===== src/rtl/tpu_sram_pkg.sv =====
// tpu_sram_pkg: shared state encoding and default parameters for the SRAM read streamer
package tpu_sram_pkg;
  localparam int DEF_DATA_WIDTH = 32;
  localparam int DEF_DEPTH      = 1024;
  localparam int DEF_LEN_WIDTH  = 16;
  localparam int DEF_FIFO_DEPTH = 4;
  typedef enum logic [1:0] {IDLE, ISSUE, DRAIN, FINISH} rd_stream_state_e;
endpackage


===== src/rtl/tpu_stream_fifo.sv =====
// tpu_stream_fifo: synchronous first-word-fall-through FIFO with occupancy count
module tpu_stream_fifo #(
  parameter int WIDTH = 32,
  parameter int DEPTH = 4,
  localparam int AW = $clog2(DEPTH),
  localparam int CW = $clog2(DEPTH + 1)
) (
  input  logic             clk,
  input  logic             rst_n,
  input  logic             push_i,
  input  logic [WIDTH-1:0] data_i,
  input  logic             pop_i,
  output logic [WIDTH-1:0] data_o,
  output logic             empty_o,
  output logic [CW-1:0]    count_o
);
  logic [WIDTH-1:0] mem_q [DEPTH];
  logic [AW-1:0] wr_q, rd_q;
  logic [CW-1:0] cnt_q;
  logic do_push, do_pop;
  assign empty_o = cnt_q == '0;
  assign do_pop  = pop_i && !empty_o;
  assign do_push = push_i && (cnt_q != CW'(DEPTH) || do_pop);
  assign data_o  = mem_q[rd_q];
  assign count_o = cnt_q;
  always_ff @(posedge clk)
    if (do_push) mem_q[wr_q] <= data_i;
  always_ff @(posedge clk or negedge rst_n)
    if (!rst_n) begin
      wr_q  <= '0;
      rd_q  <= '0;
      cnt_q <= '0;
    end else begin
      if (do_push) wr_q <= wr_q + 1'b1;
      if (do_pop) rd_q <= rd_q + 1'b1;
      cnt_q <= cnt_q + CW'(do_push) - CW'(do_pop);
    end
endmodule


===== src/rtl/tpu_sram_rd_streamer.sv =====
// tpu_sram_rd_streamer: turns strided burst descriptors into SRAM reads and a
// back-pressured beat stream, throttling reads so returning data always has a FIFO slot.
module tpu_sram_rd_streamer
  import tpu_sram_pkg::*;
#(
  parameter int DATA_WIDTH = DEF_DATA_WIDTH,
  parameter int DEPTH      = DEF_DEPTH,
  parameter int ADDR_WIDTH = $clog2(DEPTH),
  parameter int LEN_WIDTH  = DEF_LEN_WIDTH,
  parameter int FIFO_DEPTH = DEF_FIFO_DEPTH
) (
  input  logic                  clk,
  input  logic                  rst_n,
  input  logic                  cmd_valid,
  output logic                  cmd_ready,
  input  logic [ADDR_WIDTH-1:0] cmd_base,
  input  logic [ADDR_WIDTH-1:0] cmd_stride,
  input  logic [LEN_WIDTH-1:0]  cmd_len,
  output logic                  sram_rd_en,
  output logic [ADDR_WIDTH-1:0] sram_rd_addr,
  input  logic [DATA_WIDTH-1:0] sram_rd_data,
  input  logic                  sram_rd_valid,
  output logic                  out_valid,
  input  logic                  out_ready,
  output logic [DATA_WIDTH-1:0] out_data,
  output logic                  out_last,
  output logic                  busy,
  output logic                  done
);
  localparam int CW = $clog2(FIFO_DEPTH + 1);
  localparam logic [CW:0] FD = (CW + 1)'(FIFO_DEPTH);
  rd_stream_state_e state_q;
  logic [ADDR_WIDTH-1:0] addr_q, stride_q;
  logic [LEN_WIDTH-1:0] len_q, issued_q, beat_q;
  logic [CW-1:0] outst_q, fifo_cnt;
  logic [DATA_WIDTH-1:0] head;
  logic [CW:0] credit;
  logic push, pop, empty;
  tpu_stream_fifo #(.WIDTH(DATA_WIDTH), .DEPTH(FIFO_DEPTH)) u_fifo (
    .clk(clk), .rst_n(rst_n), .push_i(push), .data_i(sram_rd_data),
    .pop_i(pop), .data_o(head), .empty_o(empty), .count_o(fifo_cnt)
  );
  // Data returning without a matching outstanding read (e.g. across a reset) is dropped.
  assign push = sram_rd_valid && outst_q != '0;
  assign pop = out_valid && out_ready;
  // A slot freed by this cycle's pop is reusable: the read issued now lands next cycle at the earliest.
  assign credit = {1'b0, outst_q} + {1'b0, fifo_cnt} - {{CW{1'b0}}, pop};
  assign sram_rd_en = state_q == ISSUE && credit < FD;
  assign sram_rd_addr = addr_q;
  assign out_valid = !empty;
  assign out_data = empty ? '0 : head;
  assign out_last = out_valid && beat_q == len_q - 1'b1;
  assign busy = state_q != IDLE;
  assign done = state_q == FINISH;
  assign cmd_ready = rst_n && state_q == IDLE;
  always_ff @(posedge clk or negedge rst_n)
    if (!rst_n) begin
      state_q  <= IDLE;
      addr_q   <= '0;
      stride_q <= '0;
      len_q    <= '0;
      issued_q <= '0;
      beat_q   <= '0;
      outst_q  <= '0;
    end else begin
      outst_q <= outst_q + CW'(sram_rd_en) - CW'(push);
      if (pop) beat_q <= beat_q + 1'b1;
      case (state_q)
        IDLE: if (cmd_valid) begin
          addr_q   <= cmd_base;
          stride_q <= cmd_stride;
          len_q    <= cmd_len;
          issued_q <= '0;
          beat_q   <= '0;
          state_q  <= cmd_len == '0 ? FINISH : ISSUE;
        end
        ISSUE: if (sram_rd_en) begin
          addr_q   <= addr_q + stride_q;
          issued_q <= issued_q + 1'b1;
          if (issued_q == len_q - 1'b1) state_q <= DRAIN;
        end
        DRAIN: if (pop && out_last) state_q <= FINISH;
        default: state_q <= IDLE;
      endcase
    end
endmodule


===== config.mk =====
export PLATFORM = ihp-sg13g2
export DESIGN_NAME = tpu_sram_rd_streamer
export DESIGN_NICKNAME = d
export VERILOG_FILES = /design/src/rtl/tpu_sram_pkg.sv /design/src/rtl/tpu_stream_fifo.sv /design/src/rtl/tpu_sram_rd_streamer.sv
export SDC_FILE = /design/constraint.sdc
export NUM_CORES = 1
export LEC_CHECK = 0
export ABC_AREA = 1
export BUFFER_PORTS_ARGS = -buffer_cell sg13g2_buf_2
export CAP_MARGIN = 20
export CORE_ASPECT_RATIO = 2
export CORE_MARGIN = 22
export CORE_UTILIZATION = 53
export DETAILED_ROUTE_END_ITERATION = 8
export PLACE_DENSITY = 0.84
export SYNTH_ARGS = -nofsm -noshare
export SYNTH_HDL_FRONTEND = slang
export SYNTH_HIERARCHICAL = 1
export SYNTH_SLANG_ARGS = --single-unit

===== constraint.sdc =====
create_clock -name clk -period 2.25 [get_ports clk]
set_input_delay 0.45 -clock clk [delete_from_list [all_inputs] [get_ports clk]]
set_output_delay 0.45 -clock clk [all_outputs]
set_load 0.02 [all_outputs]

==> results of run 1 <==
[worst paths after layout]
kind / endpoint / slack (ps) / startpoint
max: out_last / -230 / len_q[0]
min: u_fifo/mem_q[1][27] / 290 / u_fifo/mem_q[1][27]
max reg2reg: state_q[0] / -20 / len_q[0]
min reg2reg: u_fifo/mem_q[1][27] / 290 / u_fifo/mem_q[1][27]
max in group asynchronous: beat_q[15] / 1110 / rst_n
min in group asynchronous: stride_q[3] / 620 / rst_n
[tightest hold or removal path: stages (launching register included)]
cell	delay [ps]
dfrbpq_1	170
nand2_1	40
o21ai_1	40
[routing by layer]
| layer | global-route usage | routed length [um] | vias to the layer above |
|---|---|---|---|
| Metal1 | - | - | 4943 |
| Metal2 | 0.254 | 22100 | 4240 |
| Metal3 | 0.106 | 13600 | 325 |
| Metal4 | 0.00767 | 2600 | 2 |
| Metal5 | 0 | 1 | - |
[cell usage after synthesis (all sizes together)]
library cell	count
a21o	2
a21oi	81
a221oi	1
a22oi	38
and3	1
buf	68
dfrbpq	208
inv	131
mux2	9
nand2	316
nand2b	5
nand3	38
nand3b	1
nand4	8
nor2	76
nor2b	35
nor3	39
nor4	4
o21ai	164
or2	1
or3	1
tiehi	1
xnor2	30
xor2	14
[through the flow]
stage | area (um^2) | setup slack [ps] | power (mW) | cells
2_1_floorplan | 20900 | 120 | 11.4 | 1399
3_3_place_gp | 21600 | 6.52 | 12.5 | 1572
3_5_place_dp | 21600 | -66.6 | 12.7 | 1572
4_1_cts | 23200 | -171 | 15.8 | 1633
5_1_grt | 23400 | -417 | 16.7 | 1649
6_report | 23400 | -232 | 15.8 | 1649
[what timing repair did]
| item | 4_1_cts | 5_1_grt |
|---|---|---|
| setup buffers | 28 | 22 |
| pin swaps | 19 | 27 |
| setup endpoints to repair | 3 | 10 |
| gates resized for setup | 11 | 24 |
[registers in the layout (all words and copies together), names as in the netlist]
signal          flops
beat_q             16
issued_q           16
len_q              16
outst_q             3
sram_rd_addr       10
state_q             2
stride_q           10
u_fifo/count_o      3
u_fifo/mem_q      128
u_fifo/rd_q         2
u_fifo/wr_q         2
[where the power goes]
group          switching, mW  total [mW]  internal, mW
combinational           3.10        5.11          2.01
sequential             0.622        7.72          7.10
clock                   1.05        3.01          1.96
total                   4.77        15.8          11.1
[cell families after synthesis]
group / after synthesis / share of synthesized area
AO/OA/AOI/OAI: 286 / 0.135
multiplexers: 9 / 0.00819
AND/OR/NAND/NOR: 525 / 0.213
XOR/XNOR: 44 / 0.0320
buffers and inverters: 199 / 0.100
other: 1 / 0.000364
flip-flops: 208 / 0.511
[cell type report]
cell class,instances,area [um^2],share of cell area
clock buffer,33,1390,0.0592
inverter,131,735,0.0314
multi-input combinational,864,7820,0.334
sequential,208,10200,0.435
tie,128,929,0.0396
timing repair buffer,285,2360,0.101
==> flow_summary_export.csv, run 1 <==
group,metric,value,unit
outcome,status,"finished, violations left",
outcome,violations,"setup timing",
route,avgViaCountPerCell,5.77,
floorplanning,initial_utilization,0.536,
sta,rsz0062_at_grt,"true",
layout,final_util,0.629,
setup_path,crit_chain,"nor2_2, nand4_1, buf_2, nor3_2, nand4_1, buf_1, nor2_2, nand3_1, buf_4, buf_1, nor2_2, nand3_1, buf_4, nand2_2, nand2_2, nand2_2, and3_1, buf_8",
min_path,min_path_type,"register to register",
layout,fin_nets,1722,
floorplanning,pin_count,121,
place,routabilityCongestion,0.534,
sta,relSlewSlack,0.887,
run,cap_violations,0,
clocking,hold_buffers,0,
yosys,ys_warn_count,4,
sta,drv_fanout,0,
layout,drive_gt1_frac,0.148,
pwr,peakVddDrop,14.8,mV
setup_path,r2r_cells,22,
setup_path,crit_family,"simple AND/OR/NAND/NOR gates",
pwr,p_leak,999,nW
global_route,grt_overflow,0,
layout,final_common_cell,"nand2_1",
yosys,synth_top_cell_by_area,"dfrbpq_1",
place,dp_hpwl,29.4,mm
yosys,synth_top_area_share,0.511,
global_route,grt_pass1_vias,8990,
min_path,worstHoldPathCells,2,
sta,timing.fmax,403,MHz
sta,min_period,2480,ps
pwr,powerDensity,676,nW/um^2
yosys,syn_inst,1272,
yosys,synthTopCellsByArea,"dfrbpq_1, nand2_1, o21ai_1",
route,vias,9510,
global_route,track_usage,0.0872,
sta,clock-skew-final,6.19,ps
clocking,htree_levels,2,
clocking,cts-root-buf,"buf_8",
floorplanning,row_count,72,
setup_path,path_depth,18,
route,postRouteAntennaNets,0,
yosys,avgSynthCellArea,15.7,um^2
floorplanning,core_area,37200,um^2
floorplanning,die_h,318,um
setup_path,critPathMaxStageDelay,180,ps
global_route,grt_antenna_before_repair,0,
global_route,grt_pass1_wl,59.6,mm
route,drc_errors,0,
place,io_buffers,120,
sta,setup_viol,2,
floorplanning,die_x,181,um
setup_path,crit_fanout,4,
yosys,synth.distinct_cells,36,
clocking,cts_sinks,208,
clocking,clk_pin_slew,30,ps
global_route,grt_max_degree,9,
sta,layout_setup_ws,-232,ps
yosys,yosysSeqAreaShare,0.511,
sta,fin_crit_sh,1.10,
route,drt_first_pass_iters,4,
sta,maxSlewViolCount,0,
sta,worst_pin_slew,284,ps
setup_path,cp.arrival,2030,ps
route,drt-total-wl,38.3,mm
clocking,cts_made_buffers,31,
setup_path,worst-path-buf-inv,6,
layout,n_fill_cell,1912,
layout,area_delta_synth_final,17.5,%
setup_path,crit_path_start_kind,"register",
clocking,cts_buffer_depth,3,
route,post_drt_wl_per_cell,23.2,um
sta,tns,-250,ps
floorplanning,tap_cells,0,
route,drt-initial-drc-count,573,
layout,diodes,0,
clocking,cts_tree,"done",
sta,whs,287,ps
clocking,insertion_delay,300,ps
setup_path,crit_path_top_delay_cell,"dfrbpq_2",
floorplanning,dieArea,57700,um^2
setup_path,crit_type,"register to output pin",
setup_path,endpoint_kind,"output pin",
layout,final_cell_mix,"nand2_1, dfrbpq_1, o21ai_1",
yosys,syn-cell-area,19900,um^2
sta,hold_violations,0,
setup_path,required,1800,ps
yosys,synth-seq-cells,208,
Power figures use the tool's default switching activity.
==> inputs of run 2 (changes only) <==
--- a/config.mk
+++ b/config.mk
@@ -17,3 +17,4 @@
 export SYNTH_HDL_FRONTEND = slang
 export SYNTH_HIERARCHICAL = 1
 export SYNTH_SLANG_ARGS = --single-unit
+export TNS_END_PERCENT = 1
==> flow_summary_export.csv, run 2 (synthesized netlist as in run 1, its figures left out) <==
group,metric,value,unit
outcome,violations,"setup timing",
route,post_drt_wl_per_cell,23.3,um
setup_path,endpoint_kind,"output pin",
route,drc_errors,0,
sta,relSlewSlack,0.881,
sta,hold_violations,0,
route,drt-total-wl,38.1,mm
clocking,htree_levels,2,
floorplanning,dieArea,57700,um^2
layout,fin_area,23400,um^2
clocking,cts_buffer_depth,3,
layout,largest_register_ffs,128,
setup_path,r2r_cells,24,
setup_path,crit_path_start_kind,"register",
clocking,cts-root-buf,"buf_8",
floorplanning,initial_utilization,0.536,
setup_path,rr_endpoint,"state_q[0]",
floorplanning,core_area,37200,um^2
global_route,metal4_usage,0.00767,
floorplanning,die_h,318,um
sta,timing.fmax,402,MHz
sta,min_period,2490,ps
setup_path,worst-path-buf-inv,5,
route,avgViaCountPerCell,5.79,
global_route,grt_overflow,0,
floorplanning,row_count,72,
route,vias,9489,
min_path,min_path_type,"register to register",
sta,layout_setup_ws,-239,ps
clocking,insertion_delay,300,ps
sta,drv_fanout,0,
layout,register_area,10200,um^2
global_route,track_usage,0.0871,
sta,clock-skew-final,10.1,ps
min_path,min_from,"u_fifo/mem_q[1][27]",
setup_path,r2r_slack,-150,ps
min_path,worstHoldPathCells,2,
clocking,cts_made_buffers,31,
pwr,powerDensity,676,nW/um^2
global_route,grt_pass1_wl,59.5,mm
sta,maxSlewViolCount,0,
outcome,status,"finished, violations left",
setup_path,crit_family,"simple AND/OR/NAND/NOR gates",
layout,drive_gt1_frac,0.150,
place,io_buffers,120,
layout,fin_nets,1711,
layout,regMostFlops,"u_fifo/mem_q",
place,routabilityCongestion,0.534,
layout,multi_input_area,7820,um^2
floorplanning,tap_cells,0,
layout,final_common_cell,"nand2_1",
layout,diodes,0,
place,dp_hpwl,29.4,mm
run,cap_violations,0,
global_route,use_metal2,0.253,
setup_path,critPathMaxStageDelay,190,ps
clocking,clk_pin_slew,30,ps
sta,setup_viol,3,
route,drt_first_pass_iters,5,
layout,final_cell_mix,"nand2_1, dfrbpq_1, o21ai_1",
global_route,grt_pass1_vias,8974,
global_route,grt_use_metal3,0.106,
setup_path,timing.rr.start,"len_q[0]",
global_route,grt_max_degree,9,
sta,fin_crit_sh,1.11,
setup_path,crit_path_top_delay_cell,"dfrbpq_2",
place,dp_slack,-66.6,ps
sta,worst_pin_slew,298,ps
setup_path,startpoint,"len_q[0]",
global_route,busiest_layer,"Metal2",
sta,tns,-487,ps
sta,rsz0062_at_grt,"true",
clocking,cts_tree,"done",
pwr,peakVddDrop,14.8,mV
route,drt-initial-drc-count,539,
setup_path,crit_type,"register to output pin",
layout,area_delta_synth_final,17.1,%
layout,n_fill_cell,1910,
clocking,hold_buffers,0,
setup_path,cp.arrival,2040,ps
setup_path,crit_fanout,2,
setup_path,crit_chain,"nor2_2, nand4_1, buf_2, nor3_2, nand4_1, buf_1, nor2_2, buf_2, nand2_2, nand2_2, nand3_1, nand2_1, nand3_1, nor2_2, buf_1, and3_1, buf_8",
pwr,p_leak,1000,nW
clocking,cts_sinks,208,
route,postRouteAntennaNets,0,
pwr,power.total,15.8,mW
floorplanning,pin_count,121,
setup_path,crit_top_cell,"nor2_2",
min_path,hold_end,"u_fifo/mem_q[1][27]",
floorplanning,die_x,181,um
place,dpl-instance-area,21600,um^2
global_route,grt_antenna_before_repair,0,
setup_path,required,1800,ps
## run 2: cell count changes in the layout (fill, tap and decap cells not counted)
cell / previous run / this run
buf_2: 131 / 134
inv_1: 125 / 126
inv_4: 3 / 2
buf_1: 149 / 135
## run 2: worst max path at each step
stage,endpoint,slack (ps),cells past startpoint
3_5_place_dp,beat_q[15],-70,21
6_report,out_last,-240,17
3_3_place_gp,beat_q[15],7,21
5_1_grt,out_last,-430,17
4_1_cts,out_last,-170,15
2_1_floorplan,out_last,120,14
## run 2: metrics by stage
| step | hold slack, ps | instances | util |
|---|---|---|---|
| 2_1_floorplan | 266 | 1399 | - |
| 3_5_place_dp | 282 | 1572 | 0.580 |
| 6_report | 288 | 1638 | 0.627 |
| 4_1_cts | 290 | 1630 | 0.623 |
| 5_1_grt | 298 | 1638 | 0.627 |
| 3_3_place_gp | 277 | 1572 | 0.580 |
## run 2: final cells by class
| cell class | instances | share of cell area |
|---|---|---|
| Sequential cell | 208 | 0.437 |
| Multi-Input combinational cell | 864 | 0.335 |
| Timing Repair Buffer | 274 | 0.0979 |
| Clock buffer | 33 | 0.0594 |
| Tie cell | 128 | 0.0398 |
| Inverter | 131 | 0.0312 |
## run 2: routing by layer
layer	wire [um]	part of all wire
Metal3	13600	0.36
Metal4	2630	0.069
Metal2	21900	0.57
Metal5	3	0.000079
## run 2: tightest hold or removal path: cells and delay by family, from the launching register on
family / cells / cell delay (ps)
AND/OR/NAND/NOR: 1 / 40
flip-flops: 1 / 170
AO/OA/AOI/OAI: 1 / 40
## run 2: timing repair
item / 4_1_cts / 5_1_grt
pin swaps: 19 / 17
setup endpoints to repair: 3 / 11
hold endpoints to repair: 0 / 0
gates resized for setup: 11 / 26
setup buffers: 25 / 10
## run 2: report_power, final
group	internal [mW]	switching, mW	total, mW
registers	7.10	0.628	7.73
clock network	1.96	1.05	3.01
logic	1.99	3.06	5.05
==> inputs of run 3 (changes only) <==
--- a/config.mk
+++ b/config.mk
@@ -5,7 +5,6 @@
 export SDC_FILE = /design/constraint.sdc
 export NUM_CORES = 1
 export LEC_CHECK = 0
-export ABC_AREA = 1
 export BUFFER_PORTS_ARGS = -buffer_cell sg13g2_buf_2
 export CAP_MARGIN = 20
 export CORE_ASPECT_RATIO = 2
==> flow_summary_export.csv, run 3 <==
group,metric,value,unit
route,drt_first_pass_iters,5,
clocking,cts_buffer_depth,3,
yosys,synthMuxAreaShare,0.203,
layout,fin_nets,1340,
clocking,cts_made_buffers,31,
pwr,combPwrFrac,0.337,
floorplanning,die_x,181,um
layout,final_cell_mix,"dfrbpq_1, mux2_1, buf_2",
floorplanning,dieArea,57400,um^2
yosys,synth-main-ff-cell,"dfrbpq_1",
layout,register_area,10200,um^2
sta,tns,0,ps
place,dp_hpwl,29.4,mm
route,post_drt_wl_per_cell,30.1,um
route,vias,8034,
place,dpl-instance-area,21800,um^2
pwr,p_sw,4.54,mW
setup_path,critPathMaxStageDelay,250,ps
sta,relSlewSlack,0.793,
route,drt-total-wl,38.1,mm
clocking,cts_tree,"done",
yosys,ys_warn_count,4,
global_route,grt_pass1_wl,57.5,mm
layout,n_fill_cell,1766,
floorplanning,row_count,72,
route,wl_metal4,1.91,mm
sta,worst_pin_slew,518,ps
min_path,min_path_type,"input pin to register",
sta,rsz0062_at_grt,"true",
route,drc_errors,0,
global_route,grt_max_degree,9,
sta,fin_crit_sh,0.981,
yosys,syn_inst,953,
yosys,synth_top_area_share,0.514,
setup_path,crit_fanout,5,
route,dr_wl_metal3,14.0,mm
setup_path,required,1800,ps
yosys,synth_simple_gate_area_frac,0.136,
min_path,worstHoldPathCells,3,
setup_path,crit_path_start_kind,"register",
setup_path,crit_chain,"inv_1, nand4_1, buf_4, buf_1, o21ai_1, buf_1, mux2_1, o21ai_1, nand4_1, buf_2, nor2_2, buf_8",
setup_path,crit_path_top_delay_cell,"dfrbpq_1",
sta,min_period,2210,ps
outcome,status,"finished, final reports clean",
layout,fin_area,23400,um^2
yosys,avgSynthCellArea,20.8,um^2
yosys,synth.distinct_cells,37,
layout,diodes,0,
pwr,power.internal,12.3,mW
global_route,track_usage,0.0864,
place,io_buffers,120,
yosys,yosys.area_share.xor_xnor,0.0491,
clocking,cts-root-buf,"buf_8",
route,wl_metal2,22.2,mm
route,postRouteAntennaNets,0,
pwr,powerDensity,719,nW/um^2
route,drt-initial-drc-count,440,
sta,setup_viol,0,
pwr,netSwitchingFraction,0.270,
layout,regMostFlops,"u_fifo/mem_q",
sta,drv_fanout,0,
floorplanning,core_area,37100,um^2
route,avgViaCountPerCell,6.34,
pwr,clock_power_share,0.179,
sta,clock-skew-final,9.40,ps
run,cap_violations,0,
setup_path,r2r_cells,9,
global_route,grt_pass1_vias,8065,
setup_path,crit_type,"register to output pin",
yosys,synth-seq-cells,208,
place,routabilityCongestion,0.537,
yosys,synth_common_cells,"dfrbpq_1, mux2_1, nor2_1",
global_route,grt_antenna_before_repair,0,
floorplanning,initial_utilization,0.534,
sta,hold_violations,0,
pwr,p_leak,1020,nW
sta,timing.fmax,453,MHz
yosys,synth_compound_area_frac,0.0464,
floorplanning,die_h,318,um
yosys,synthTopCellsByArea,"dfrbpq_1, mux2_1, mux4_1",
layout,largest_register_ffs,128,
layout,drive_gt1_frac,0.163,
layout,final_common_cell,"dfrbpq_1",
sta,maxSlewViolCount,0,
clocking,clk_pin_slew,30,ps
route,dr.max_layer_used,"Metal4",
setup_path,cp.arrival,1760,ps
yosys,syn-cell-area,19800,um^2
floorplanning,tap_cells,0,
clocking,htree_levels,2,
yosys,synth_top_cell_by_area,"dfrbpq_1",
clocking,cts_sinks,208,
clocking,insertion_delay,300,ps
yosys,yosysMostFrequentCell,"dfrbpq_1",
pwr,seq_power_share,0.483,
layout,multi_input_area,8670,um^2
setup_path,endpoint_kind,"output pin",
yosys,synth_comb_area_leader,"multiplexers",
yosys,yosysSeqAreaShare,0.514,
global_route,grt_overflow,0,
pwr,peakVddDrop,8.67,mV
layout,area_delta_synth_final,18.0,%
floorplanning,pin_count,121,
[run 3: cell count changes in the layout (fill, tap and decap cells not counted), moves of 35 or more]
cell,before,now
o21ai_1,164,45
nand2_2,35,0
inv_1,126,41
a21oi_1,79,20
buf_1,135,78
mux2_1,9,155
nand2_1,281,38
[run 3: path summary, 6_finish.rpt]
kind                                startpoint                  end  slack [ps]
max in group asynchronous                rst_n       u_fifo/wr_q[0]        1210
setup / recovery                      len_q[7]             out_last          40
hold / removal                   cmd_stride[5]          stride_q[5]         310
min in group asynchronous                rst_n             len_q[1]         560
hold reg to reg            u_fifo/mem_q[0][21]  u_fifo/mem_q[0][21]         310
setup reg to reg             u_fifo/count_o[2]           beat_q[15]         300
[run 3: power groups by stage]
stage                     clock network (mW)  registers (mW)  logic (mW)
after global placement                     0            8.07        5.47
after floorplan                            0            7.77        4.42
after CTS                               3.04            8.12        5.66
after detailed placement                   0            8.14        5.59
final                                   3.02            8.13        5.67
after global routing                    3.17            8.25        6.14
[run 3: logic make-up after synthesis]
kind of cell / after synthesis
mux: 187
simple gates: 287
xor+xnor: 67
buf+inv: 111
flops: 208
other cells: 1
compound gates: 92
[run 3: worst max-delay path, delay by kind of cell, from the launching register on]
kind | cells | cell delay [ps]
buf+inv | 6 | 630
mux | 1 | 130
compound gates | 2 | 190
simple gates | 3 | 270
flops | 1 | 250
[run 3: layer usage]
layer,up-vias,GRT usage
Metal1,4058,-
Metal4,0,0.00365
Metal2,3739,0.249
Metal5,-,0
Metal3,237,0.110
[run 3: area by class of cell]
class / count / area share
sequential: 208 / 0.436
multi-input combinational: 633 / 0.371
timing repair buffer: 223 / 0.0842
clock buffer: 33 / 0.0593
tie: 128 / 0.0397
inverter: 42 / 0.0100
[run 3: through the flow]
| step | hold WS, ps | worst slack, ps | total power [mW] | cells | util |
|---|---|---|---|---|---|
| finish | 308 | 42.1 | 16.8 | 1267 | 0.631 |
| global route | 292 | -86.9 | 17.6 | 1267 | 0.631 |
| CTS | 291 | 3.16 | 16.8 | 1254 | 0.627 |
| detailed placement | 309 | 111 | 13.7 | 1214 | 0.586 |
| global placement | 308 | 103 | 13.5 | 1214 | 0.586 |
| floorplan | 293 | 415 | 12.2 | 1080 | - |
[run 3: what timing repair did]
action,in CTS,in global routing
setup buffers,7,13
gates resized for setup,11,9
pin swaps,10,13
setup endpoints to repair,1,6
hold buffers,0,0
